==> src/rtl/uart_rx2_pkg.sv <==
// uart_rx2_pkg: shared definitions for the 8N1 UART receiver.
//   - Default clock and baud rates, and the clocks-per-bit / half-bit derivation.
//   - FSM state encodings. These are common with the uart_tx2 transmitter, so keep them in sync.
package uart_rx2_pkg;

  localparam int unsigned DefClkHz    = 12_000_000;
  localparam int unsigned DefUartBaud = 9600;

  // FSM state encodings
  typedef logic [2:0] rx_state_t;
  localparam rx_state_t StIdle    = 3'd0;
  localparam rx_state_t StStart   = 3'd1;
  localparam rx_state_t StData    = 3'd2;
  localparam rx_state_t StStop    = 3'd3;
  localparam rx_state_t StCleanup = 3'd4;

  // Clocks per bit (S) for a given clock frequency and line rate.
  function automatic int unsigned clks_per_bit(input int unsigned clk_hz,
                                               input int unsigned baud);
    return clk_hz / baud;
  endfunction

  // Half-bit point H = (S-1)/2, rounded down. This is where the start bit is validated.
  function automatic int unsigned half_bit(input int unsigned s);
    return (s - 1) / 2;
  endfunction

endpackage

==> src/rtl/uart_rx2_sync2.sv <==
// uart_rx2_sync2: two-flop synchroniser for an asynchronous single-bit input.
//   clk_i   : system clock
//   rst_ni  : asynchronous active-low reset; both flops load RESET_VAL
//   d_i     : asynchronous input
//   q_o     : d_i delayed by two clk_i flops
module uart_rx2_sync2 #(
  parameter logic RESET_VAL = 1'b1
) (
  input  logic clk_i,
  input  logic rst_ni,
  input  logic d_i,
  output logic q_o
);

  logic meta_q;
  logic sync_q;

  always_ff @(posedge clk_i or negedge rst_ni) begin
    if (!rst_ni) begin
      meta_q <= RESET_VAL;
      sync_q <= RESET_VAL;
    end else begin
      meta_q <= d_i;
      sync_q <= meta_q;
    end
  end

  assign q_o = sync_q;

endmodule

==> src/rtl/uart_rx2.sv <==
// uart_rx2: 8N1 UART receiver. The line is LSB first and idles high.
// The start bit is validated at mid-bit. Data bits and the stop bit are sampled at bit centres.
//   clk_i       : system clock, all logic on the rising edge
//   rst_ni      : asynchronous active-low reset; aborts any frame in progress
//   rx_data_i   : serial line, asynchronous to clk_i
//   rx_byte_o   : last correctly framed byte; holds until the next good byte
//   rx_dv_o     : one-cycle strobe; rx_byte_o is valid in the same cycle
//   frame_err_o : one-cycle strobe when the stop bit samples low
//   busy_o      : high whenever the receiver is not idle
module uart_rx2
  import uart_rx2_pkg::*;
#(
  parameter int unsigned UART_BAUD    = DefUartBaud,
  parameter int unsigned CLK_HZ       = DefClkHz,
  parameter int unsigned CLKS_PER_BIT = clks_per_bit(CLK_HZ, UART_BAUD)
) (
  input  logic       clk_i,
  input  logic       rst_ni,
  input  logic       rx_data_i,
  output logic [7:0] rx_byte_o,
  output logic       rx_dv_o,
  output logic       frame_err_o,
  output logic       busy_o
);

  localparam int unsigned S    = CLKS_PER_BIT;
  localparam int unsigned H    = half_bit(S);
  localparam int unsigned CntW = $clog2(S);

  // Compare constants are sized to the counter, so S-1 never wraps.
  localparam logic [CntW-1:0] CntHalf = CntW'(H);
  localparam logic [CntW-1:0] CntLast = CntW'(S - 1);

  if (CLKS_PER_BIT < 4) begin : g_bad_clks_per_bit
    $error("uart_rx2: CLKS_PER_BIT must be at least 4");
  end

  logic rx_s;

  uart_rx2_sync2 #(
    .RESET_VAL (1'b1)
  ) u_sync2 (
    .clk_i  (clk_i),
    .rst_ni (rst_ni),
    .d_i    (rx_data_i),
    .q_o    (rx_s)
  );

  rx_state_t       state_q, state_d;
  logic [CntW-1:0] cnt_q, cnt_d;
  logic [2:0]      idx_q, idx_d;
  logic [7:0]      shift_q, shift_d;
  logic [7:0]      byte_q, byte_d;
  logic            dv_q, dv_d;
  logic            ferr_q, ferr_d;

  always_comb begin
    state_d = state_q;
    cnt_d   = cnt_q;
    idx_d   = idx_q;
    shift_d = shift_q;
    byte_d  = byte_q;
    dv_d    = 1'b0;
    ferr_d  = 1'b0;

    case (state_q)
      StIdle: begin
        cnt_d = '0;
        idx_d = '0;
        if (!rx_s) begin
          state_d = StStart;
        end
      end

      StStart: begin
        if (cnt_q == CntHalf) begin
          cnt_d = '0;
          // If the line is high again at mid-start-bit, it was a glitch: drop back silently.
          state_d = rx_s ? StIdle : StData;
        end else begin
          cnt_d = cnt_q + 1'b1;
        end
      end

      StData: begin
        if (cnt_q == CntLast) begin
          cnt_d          = '0;
          shift_d[idx_q] = rx_s;
          if (idx_q == 3'd7) begin
            idx_d   = '0;
            state_d = StStop;
          end else begin
            idx_d = idx_q + 3'd1;
          end
        end else begin
          cnt_d = cnt_q + 1'b1;
        end
      end

      StStop: begin
        if (cnt_q == CntLast) begin
          cnt_d = '0;
          if (rx_s) begin
            // Returning to idle at mid-stop-bit leaves half a bit to catch a back-to-back start.
            byte_d  = shift_q;
            dv_d    = 1'b1;
            state_d = StIdle;
          end else begin
            ferr_d  = 1'b1;
            state_d = StCleanup;
          end
        end else begin
          cnt_d = cnt_q + 1'b1;
        end
      end

      StCleanup: begin
        // A held-low break must not retrigger a start, so wait for the line to go high.
        cnt_d = '0;
        if (rx_s) begin
          state_d = StIdle;
        end
      end

      default: begin
        state_d = StIdle;
        cnt_d   = '0;
        idx_d   = '0;
      end
    endcase
  end

  always_ff @(posedge clk_i or negedge rst_ni) begin
    if (!rst_ni) begin
      state_q <= StIdle;
      cnt_q   <= '0;
      idx_q   <= '0;
      shift_q <= '0;
      byte_q  <= '0;
      dv_q    <= 1'b0;
      ferr_q  <= 1'b0;
    end else begin
      state_q <= state_d;
      cnt_q   <= cnt_d;
      idx_q   <= idx_d;
      shift_q <= shift_d;
      byte_q  <= byte_d;
      dv_q    <= dv_d;
      ferr_q  <= ferr_d;
    end
  end

  assign rx_byte_o   = byte_q;
  assign rx_dv_o     = dv_q;
  assign frame_err_o = ferr_q;
  assign busy_o      = (state_q != StIdle);

endmodule

==> config.mk <==
export PLATFORM = ihp-sg13g2
export DESIGN_NAME = uart_rx2
export DESIGN_NICKNAME = d
export VERILOG_FILES = /design/src/rtl/uart_rx2_pkg.sv /design/src/rtl/uart_rx2_sync2.sv /design/src/rtl/uart_rx2.sv
export SDC_FILE = /design/constraint.sdc
export NUM_CORES = 1
export LEC_CHECK = 0
export BUFFER_PORTS_ARGS = -buffer_cell sg13g2_buf_1
export CAP_MARGIN = 20
export CORE_UTILIZATION = 58
export DETAILED_ROUTE_END_ITERATION = 12
export GPL_TIMING_DRIVEN = 0
export PLACE_DENSITY = 0.81
export SLEW_MARGIN = 40
export SYNTH_ARGS = -nofsm -noshare
export SYNTH_HDL_FRONTEND = slang
export SYNTH_HIERARCHICAL = 1
export SYNTH_SLANG_ARGS = --single-unit
==> constraint.sdc <==
create_clock -name clk_i -period 1.8 [get_ports clk_i]
set_clock_uncertainty 0.15 [all_clocks]
set_input_delay 0.45 -clock clk_i [delete_from_list [all_inputs] [get_ports clk_i]]
set_output_delay 0.45 -clock clk_i [all_outputs]
set_load 0.03 [all_outputs]
==> results.ini, run 1 <==
[placed_design]
portBuffers=13
hpwl_mm=3.65
place_ws_ns=0.138
dpl-instance-area_um2=3360
routabilityCongestion=0.466

[die]
fp-row-count=19
start_util_pct=60.3
dieWidth_um=109
die-area_um2=11900
tap_cells=0
coreArea_um2=5270
die_h_um=109
ios=14

[grt]
grt_overflow=0
use_metal3_pct=9.21
antenna_found_initial=0
grt_max_degree=9
grt.total_usage_pct=5.96
grt_use_metal2_pct=15.5
grt_pass1_vias=1300
grt_pass1_wl_mm=7.82
metal4_usage_pct=0
top_usage_layer=Metal2

[clock_network]
numCtsBuffers=9
cts_setup_buffers=0
cts_hold_buf=0
cts_tree=done
cts.path.max_buffers=2
clock_latency_ns=0.22
cts_repair_resize_count=0
htree_levels=3
cts_sinks=37
clkTransAtPathRegs_ns=0.04
cts-root-buf=buf_4

[setup_path]
critPathMaxFanout=8
cp_data_arrival_time_ns=1.64
end_kind=flop
startpoint_type=flop
startpoint=cnt_q[2]$_DFF_PN0_
cp.required_ns=1.75
crit_type=reg2reg
ff2ff_path_depth=6
worstReg2RegStart=cnt_q[2]$_DFF_PN0_

[timing]
layout_setup_ws_ns=0.106
finalSetupViolCount=0
finalSetupTns_ns=0
min_period_ns=1.69
fmax_ghz=0.590
maxSlewHeadroom_pct=89.7
finalCritPeriodShare_pct=94.1
drv_fanout=0
drv_slew=0
rsz0062_at_grt=false
hold_violations=0
tightest_slew_ns=0.259

[yosys]
synth_area_leaders=dfrbpq_1 57%, mux2_1 9.1%, nor2_1 4.8%
yosys_warnings=4
synth.most_common_cell=dfrbpq_1
synth_common_cells=37 x dfrbpq_1, 21 x nor2_1, 16 x mux2_1
syn_area_per_cell_um2=19.0
synth.cell_area_um2=3180
synth_top_area_share_pct=57.0
ys.flop_type=dfrbpq_1
yosysSeqAreaShare_pct=57.0
yosysTopAreaCell=dfrbpq_1
syn-num-nets=170
synthCells=167
ys_ff_latch=37
synthDistinctLibCells=27

[status]
status=finished clean

[cells_and_area]
utilization_pct=66.5
postLayoutCellArea_um2=3510
area_growth_pct=10.3
antenna_cells=0
layout-drive-gt1-share_pct=7.84
fin_nets=206

[detailed_routing]
first_iter_violations=66
drt-total-wl_mm=4.65
via_per_inst=6.53
vias=1333
wl_per_cell_um=22.8
drt_first_pass_iters=4
wl_metal2_mm=2.31
wl_metal4_um=234
postRouteAntennaNets=0
drc=0
routed-wl-metal3_mm=2.06

[min_path]
hold_path_class=reg2reg
whs_path_depth=0
min_from=u_sync2/meta_q$_DFF_PN1_

[job]
cap_violations=0

[power_and_ir_drop]
power_mw=1.70
power.ir.vdd_worst_mv=3.49
p_leak_nw=127
p_per_area_nw_per_um2=485

metrics by stage:
step	cells	hold slack (ns)
finish	204	0.0474
global route	204	0.0540
CTS	204	0.0498
detailed placement	192	0.0401
global placement	180	0.0365
floorplan	167	0.0336
power breakdown:
| part | total, mW | internal [mW] | switching [mW] |
|---|---|---|---|
| combinational | 0.118 | 0.0528 | 0.0655 |
| sequential | 1.22 | 1.18 | 0.0380 |
| clock | 0.363 | 0.188 | 0.175 |
| total | 1.70 | 1.42 | 0.279 |
final cells by class:
class	count	area [um2]
inverters	8	47.2
flip-flops and latches	37	1810
clock inverters	3	16.3
clock buffers	9	131
multi-input cells	114	1230
fillers	250	1770
repair buffers	25	181
plain buffers	8	90.7
routing by layer:
layer   share of wire [%]  vias up
Metal5               0.82        -
Metal4                5.0        4
Metal3                 44       53
Metal1                  -      680
Metal2                 50      596
worst max-delay path, cell delays in order, from the launching register on:
cell and delay, ns:
dfrbpq_1 0.21, or4_1 0.26, nor4_2 0.25, nand4_1 0.23, buf_4 0.13, buf_1 0.17
mux2_1 0.17
state kept, by name (all words and copies together), names as in the netlist:
register and cells:
cnt_q 11, idx_q 3, frame_err_o 1, u_sync2/q_o 1, rx_byte_o 8, shift_q 8
u_sync2/meta_q 1, state_q 3, rx_dv_o 1
cells in the final DEF, fill, tap and decap left out:
cell	instances
nand4_1	3
nand2_1	14
o21ai_1	10
xnor2_1	6
nand3b_1	2
or2_1	2
inv_1	9
mux2_1	16
nor4_2	1
nor2_1	21
dfrbpq_1	37
nor4_1	3
a221oi_1	2
a21oi_1	3
buf_8	1
xor2_1	4
inv_2	2
nand2b_1	5
buf_4	11
nor3_1	11
and3_1	1
buf_1	29
a22oi_1	2
nor2b_1	2
or4_1	2
nand3_1	4
buf_2	1
path summary, 6_finish.rpt:
check | end | slack [ns]
worst min register to register | u_sync2/q_o$_DFF_PN1_ | 0.05
worst max-delay path | rx_byte_o[0]$_DFFE_PN0P_ | 0.11
min in group asynchronous | idx_q[0]$_DFFE_PN0P_ | 0.51
worst max register to register | rx_byte_o[0]$_DFFE_PN0P_ | 0.11
max in group asynchronous | rx_byte_o[7]$_DFFE_PN0P_ | 0.67
worst min-delay path | u_sync2/q_o$_DFF_PN1_ | 0.05
cells by family (layout without fill, tap and decap cells):
kind of cell	count (synthesis)	count (layout)	share of synthesized area [%]
AOI/OAI and AO/OA	17	17	5.30
xor gates and xnor gates	10	10	4.56
buffers and inverters	16	53	4.34
DFF	37	37	57.0
muxes	16	16	9.13
and+or+nand+nor	71	71	19.7
No activity file was read; power rests on OpenSTA's default activity.
==> run 2, diff against run 1 <==
--- a/config.mk
+++ b/config.mk
@@ -5,12 +5,12 @@
 export SDC_FILE = /design/constraint.sdc
 export NUM_CORES = 1
 export LEC_CHECK = 0
-export BUFFER_PORTS_ARGS = -buffer_cell sg13g2_buf_1
 export CAP_MARGIN = 20
-export CORE_UTILIZATION = 58
+export CORE_UTILIZATION = 61
 export DETAILED_ROUTE_END_ITERATION = 12
+export DONT_BUFFER_PORTS = 1
 export GPL_TIMING_DRIVEN = 0
-export PLACE_DENSITY = 0.81
+export PLACE_DENSITY = 0.82
 export SLEW_MARGIN = 40
 export SYNTH_ARGS = -nofsm -noshare
 export SYNTH_HDL_FRONTEND = slang
==> results.ini, run 2 (synthesized netlist as in run 1, its figures left out) <==
[clock_network]
cts_repair_resize_count=0  ; unchanged
cts-root-buf=buf_4  ; unchanged
cts_setup_buffers=0  ; unchanged
clkTransAtPathRegs_ns=0.04  ; about the same
numCtsBuffers=9  ; unchanged
cts_hold_buf=0  ; unchanged
clock_latency_ns=0.22  ; about the same
htree_levels=3  ; unchanged
cts_tree=done  ; unchanged
cts_sinks=37  ; unchanged
cts.path.max_buffers=2  ; unchanged

[detailed_routing]
via_per_inst=6.91  ; was 6.53
wl_metal4_um=200  ; was 234 um
first_iter_violations=95  ; was 66
drt_first_pass_iters=4  ; unchanged
routed-wl-metal3_mm=2.06  ; about the same
wl_metal2_mm=2.46  ; was 2.31 mm
drt-total-wl_mm=4.72  ; was 4.65 mm
drc=0  ; unchanged
vias=1286  ; was 1333
wl_per_cell_um=25.4  ; was 22.8 um
postRouteAntennaNets=0  ; unchanged

[setup_path]
cp_data_arrival_time_ns=1.60  ; was 1.64 ns
crit_type=reg2reg  ; unchanged
end_kind=flop  ; unchanged
critPathMaxFanout=8  ; unchanged
cp.required_ns=1.75  ; about the same
startpoint_type=flop  ; unchanged

[timing]
rsz0062_at_grt=false  ; unchanged
drv_slew=0  ; unchanged
drv_fanout=0  ; unchanged
layout_setup_ws_ns=0.151  ; was 0.106 ns
finalCritPeriodShare_pct=91.6  ; was 94.1%
min_period_ns=1.65  ; was 1.69 ns
finalSetupTns_ns=0  ; unchanged
maxSlewHeadroom_pct=89.7  ; about the same
tightest_slew_ns=0.258  ; was 0.259 ns
hold_violations=0  ; unchanged
fmax_ghz=0.606  ; was 0.590 GHz
finalSetupViolCount=0  ; unchanged

[grt]
antenna_found_initial=0  ; unchanged
grt_max_degree=38  ; was 9
grt_pass1_vias=1266  ; was 1300
grt_pass1_wl_mm=7.78  ; was 7.82 mm
grt.total_usage_pct=6.32  ; was 5.96%
grt_overflow=0  ; unchanged

[job]
cap_violations=0  ; unchanged

[die]
start_util_pct=65.4  ; was 60.3%
die_h_um=107  ; was 109 um
coreArea_um2=4870  ; was 5270 um2
die-area_um2=11500  ; was 11900 um2
tap_cells=0  ; unchanged
dieWidth_um=107  ; was 109 um
ios=14  ; unchanged
fp-row-count=18  ; was 19

[placed_design]
routabilityCongestion=0.453  ; was 0.466
place_ws_ns=0.187  ; was 0.138 ns
hpwl_mm=3.51  ; was 3.65 mm
portBuffers=0  ; was 13

[cells_and_area]
largest_reg_flops=11  ; unchanged
area_growth_pct=6.22  ; was 10.3%
layout-drive-gt1-share_pct=8.60  ; was 7.84%
mostFrequentLayoutCells=37 x dfrbpq_1, 21 x nor2_1, 16 x mux2_1, 14 x nand2_1  ; was 37 x dfrbpq_1, 29 x buf_1, 21 x nor2_1, 16 x mux2_1, 14 x nand2_1
utilization_pct=69.4  ; was 66.5%
largest_register=cnt_q  ; unchanged
antenna_cells=0  ; unchanged
fillCellCount=211  ; was 250
final_common_cell=dfrbpq_1  ; unchanged
fin_nets=188  ; was 206

[power_and_ir_drop]
p_per_area_nw_per_um2=503  ; was 485 nW/um2
p_leak_nw=113  ; was 127 nW
power_mw=1.70  ; about the same
power.ir.vdd_worst_mv=3.32  ; was 3.49 mV

[min_path]
hold_path_class=reg2reg  ; unchanged

[status]
status=finished clean  ; unchanged

## run 2: cell types whose count changed in the layout (fill, tap and decap cells not counted), sizes merged
cell and delta:
buf -18
## run 2: routing by layer
metal | GRT usage, % | share of wire, % | vias up
Metal5 | 0 | 0 | -
Metal4 | 0 | 4.2 | 0
Metal2 | 17.0 | 52 | 603
Metal3 | 9.25 | 44 | 45
Metal1 | - | - | 638
## run 2: metrics by stage
stage | area, um2 | instances | hold slack [ns]
2_1_floorplan | 3180 | 167 | 0.0336
3_3_place_gp | 3180 | 167 | 0.0379
3_5_place_dp | 3230 | 174 | 0.0408
4_1_cts | 3380 | 186 | 0.0610
5_1_grt | 3380 | 186 | 0.0659
6_report | 3380 | 186 | 0.0612
## run 2: cell type report
type	instances	area, um2	share of cell area, %
sequential	37	1810	53.7
timing repair buffer	7	50.8	1.50
multi-input combinational	114	1230	36.4
clock inverter	3	16.3	0.483
buffer	8	90.7	2.69
inverter	8	47.2	1.40
clock buffer	9	131	3.87
## run 2: worst paths after layout
| check | start | endpoint | slack, ns | cells past startpoint |
|---|---|---|---|---|
| setup / recovery | cnt_q[2]$_DFF_PN0_ | rx_byte_o[1]$_DFFE_PN0P_ | 0.15 | 6 |
| hold / removal | u_sync2/meta_q$_DFF_PN1_ | u_sync2/q_o$_DFF_PN1_ | 0.06 | 0 |
| hold reg to reg | u_sync2/meta_q$_DFF_PN1_ | u_sync2/q_o$_DFF_PN1_ | 0.06 | 0 |
| setup reg to reg | cnt_q[2]$_DFF_PN0_ | rx_byte_o[1]$_DFFE_PN0P_ | 0.15 | 6 |
| max in group asynchronous | rst_ni | cnt_q[3]$_DFF_PN0_ | 1.29 | 0 |
| min in group asynchronous | rst_ni | u_sync2/meta_q$_DFF_PN1_ | 0.17 | 0 |
## run 2: critical path: stages, from the launching register on
cell      delay [ns]
dfrbpq_1        0.21
or4_1           0.26
nor4_2          0.26
nand4_1         0.18
buf_4           0.12
buf_1           0.17
mux2_1          0.18
## run 2: power breakdown
| part | switching (mW) | internal [mW] |
|---|---|---|
| combinational | 0.0542 | 0.0500 |
| sequential | 0.0375 | 1.18 |
| clock | 0.186 | 0.188 |
| total | 0.278 | 1.42 |
==> run 3, diff against run 2 <==
--- a/config.mk
+++ b/config.mk
@@ -10,7 +10,7 @@
 export DETAILED_ROUTE_END_ITERATION = 12
 export DONT_BUFFER_PORTS = 1
 export GPL_TIMING_DRIVEN = 0
-export PLACE_DENSITY = 0.82
+export PLACE_DENSITY = 0.81
 export SLEW_MARGIN = 40
 export SYNTH_ARGS = -nofsm -noshare
 export SYNTH_HDL_FRONTEND = slang
==> results.ini, run 3 (synthesized netlist as in run 1, its figures left out) <==
[setup_path]
worstReg2RegStart=cnt_q[2]$_DFF_PN0_  ; unchanged
slowest_stage=or4_1  ; unchanged
cp_data_arrival_time_ns=1.60  ; about the same
startpoint_type=flop  ; unchanged
cp.required_ns=1.75  ; about the same
startpoint=cnt_q[2]$_DFF_PN0_  ; unchanged
path_delay_family=simple AND/OR/NAND/NOR gates  ; unchanged
critPathMaxFanout=8  ; unchanged
cpPeakStageDelay_ns=0.25  ; was 0.26 ns
critical_path_buf_inv_count=2  ; unchanged
crit_chain=or4_1, nor4_2, nand4_1, buf_4, buf_1, mux2_1  ; unchanged
end_kind=flop  ; unchanged
crit_type=reg2reg  ; unchanged

[cells_and_area]
antenna_cells=0  ; unchanged
largest_reg_flops=11  ; unchanged
mostFrequentLayoutCells=37 x dfrbpq_1, 21 x nor2_1, 16 x mux2_1, 14 x nand2_1  ; unchanged
layout-drive-gt1-share_pct=8.60  ; unchanged
fin_nets=188  ; unchanged
fillCellCount=213  ; was 211
area_growth_pct=6.22  ; unchanged
fin_cells=186  ; unchanged
final_common_cell=dfrbpq_1  ; unchanged
utilization_pct=69.4  ; unchanged
largest_register=cnt_q  ; unchanged
postLayoutCellArea_um2=3380  ; unchanged

[placed_design]
dp_cells=174  ; unchanged
place_ws_ns=0.199  ; was 0.187 ns
portBuffers=0  ; unchanged
hpwl_mm=3.23  ; was 3.51 mm
routabilityCongestion=0.455  ; was 0.453
dpl-instance-area_um2=3230  ; unchanged

[die]
fp-row-count=18  ; unchanged
coreArea_um2=4870  ; unchanged
die_h_um=107  ; unchanged
die-area_um2=11500  ; unchanged
start_util_pct=65.4  ; unchanged
dieWidth_um=107  ; unchanged
tap_cells=0  ; unchanged
ios=14  ; unchanged

[status]
status=finished clean  ; unchanged

[timing]
rsz0062_at_grt=false  ; unchanged
hold_ws_ns=0.0487  ; was 0.0612 ns
finalSetupTns_ns=0  ; unchanged
drv_slew=0  ; unchanged
maxSlewHeadroom_pct=90.1  ; was 89.7%
fmax_ghz=0.609  ; was 0.606 GHz
finalCritPeriodShare_pct=91.3  ; was 91.6%
layout_setup_ws_ns=0.157  ; was 0.151 ns
hold_violations=0  ; unchanged
finalSetupViolCount=0  ; unchanged
drv_fanout=0  ; unchanged
min_period_ns=1.64  ; was 1.65 ns
tightest_slew_ns=0.249  ; was 0.258 ns

[clock_network]
htree_levels=3  ; unchanged
cts.path.max_buffers=2  ; unchanged
cts-root-buf=buf_4  ; unchanged
cts_hold_buf=0  ; unchanged
cts_repair_resize_count=0  ; unchanged
clkTransAtPathRegs_ns=0.04  ; about the same
cts_tree=done  ; unchanged
numCtsBuffers=9  ; unchanged
cts_setup_buffers=0  ; unchanged
clock_latency_ns=0.22  ; about the same
cts_sinks=37  ; unchanged

[grt]
grt_max_degree=38  ; unchanged
antenna_found_initial=0  ; unchanged
grt.total_usage_pct=6.11  ; was 6.32%
grt_pass1_wl_mm=7.50  ; was 7.78 mm
grt_pass1_vias=1274  ; was 1266
grt_overflow=0  ; unchanged

[power_and_ir_drop]
power_mw=1.69  ; was 1.70 mW
p_leak_nw=112  ; was 113 nW
p_per_area_nw_per_um2=501  ; was 503 nW/um2
power.ir.vdd_worst_mv=3.68  ; was 3.32 mV

[detailed_routing]
drc=0  ; unchanged
drt_first_pass_iters=4  ; unchanged
wl_per_cell_um=23.8  ; was 25.4 um
via_per_inst=6.54  ; was 6.91
vias=1217  ; was 1286
postRouteAntennaNets=0  ; unchanged
drt-total-wl_mm=4.43  ; was 4.72 mm
first_iter_violations=101  ; was 95

[job]
cap_violations=0  ; unchanged

[min_path]
min_from=u_sync2/meta_q$_DFF_PN1_  ; unchanged
hold_path_class=reg2reg  ; unchanged

==> run 3: cell counts in the layout (fill, tap and decap cells not counted) <==
Identical to the previous run, type by type.
==> run 3: cell type report <==
class	count	area, um2	area share [%]
Clock inverter	3	16.3	0.483
Sequential cell	37	1810	53.7
Timing Repair Buffer	7	50.8	1.50
Buffer	8	90.7	2.69
Inverter	8	47.2	1.40
Multi-Input combinational cell	114	1230	36.4
Clock buffer	9	131	3.87
==> run 3: final timing paths <==
check | to | slack [ns] | depth (start not counted)
setup reg to reg | rx_byte_o[6]$_DFFE_PN0P_ | 0.16 | 6
max in group asynchronous | rx_byte_o[0]$_DFFE_PN0P_ | 1.30 | 0
hold reg to reg | u_sync2/q_o$_DFF_PN1_ | 0.05 | 0
hold / removal | u_sync2/q_o$_DFF_PN1_ | 0.05 | 0
setup / recovery | rx_byte_o[6]$_DFFE_PN0P_ | 0.16 | 6
min in group asynchronous | state_q[0]$_DFFE_PN0P_ | 0.17 | 0
==> run 3: worst register-to-register path, stage delays in order, from the launching register on <==
cell	delay, ns
dfrbpq_1	0.21
or4_1	0.25
nor4_2	0.25
nand4_1	0.19
buf_4	0.12
buf_1	0.17
mux2_1	0.18
==> run 3: power breakdown <==
group	switching [mW]	internal, mW
clock network	0.181	0.188
registers	0.0374	1.18
logic	0.0533	0.0499
total	0.272	1.42
==> run 3: layer usage <==
layer   vias up  track usage [%]  share of wire, %  wire length (um)
Metal5        -                0             0.068                 3
Metal4        2                0               1.9                83
Metal3       26             9.60                46              2050
Metal2      550             15.5                52              2290
Metal1      639                -                 -                 -
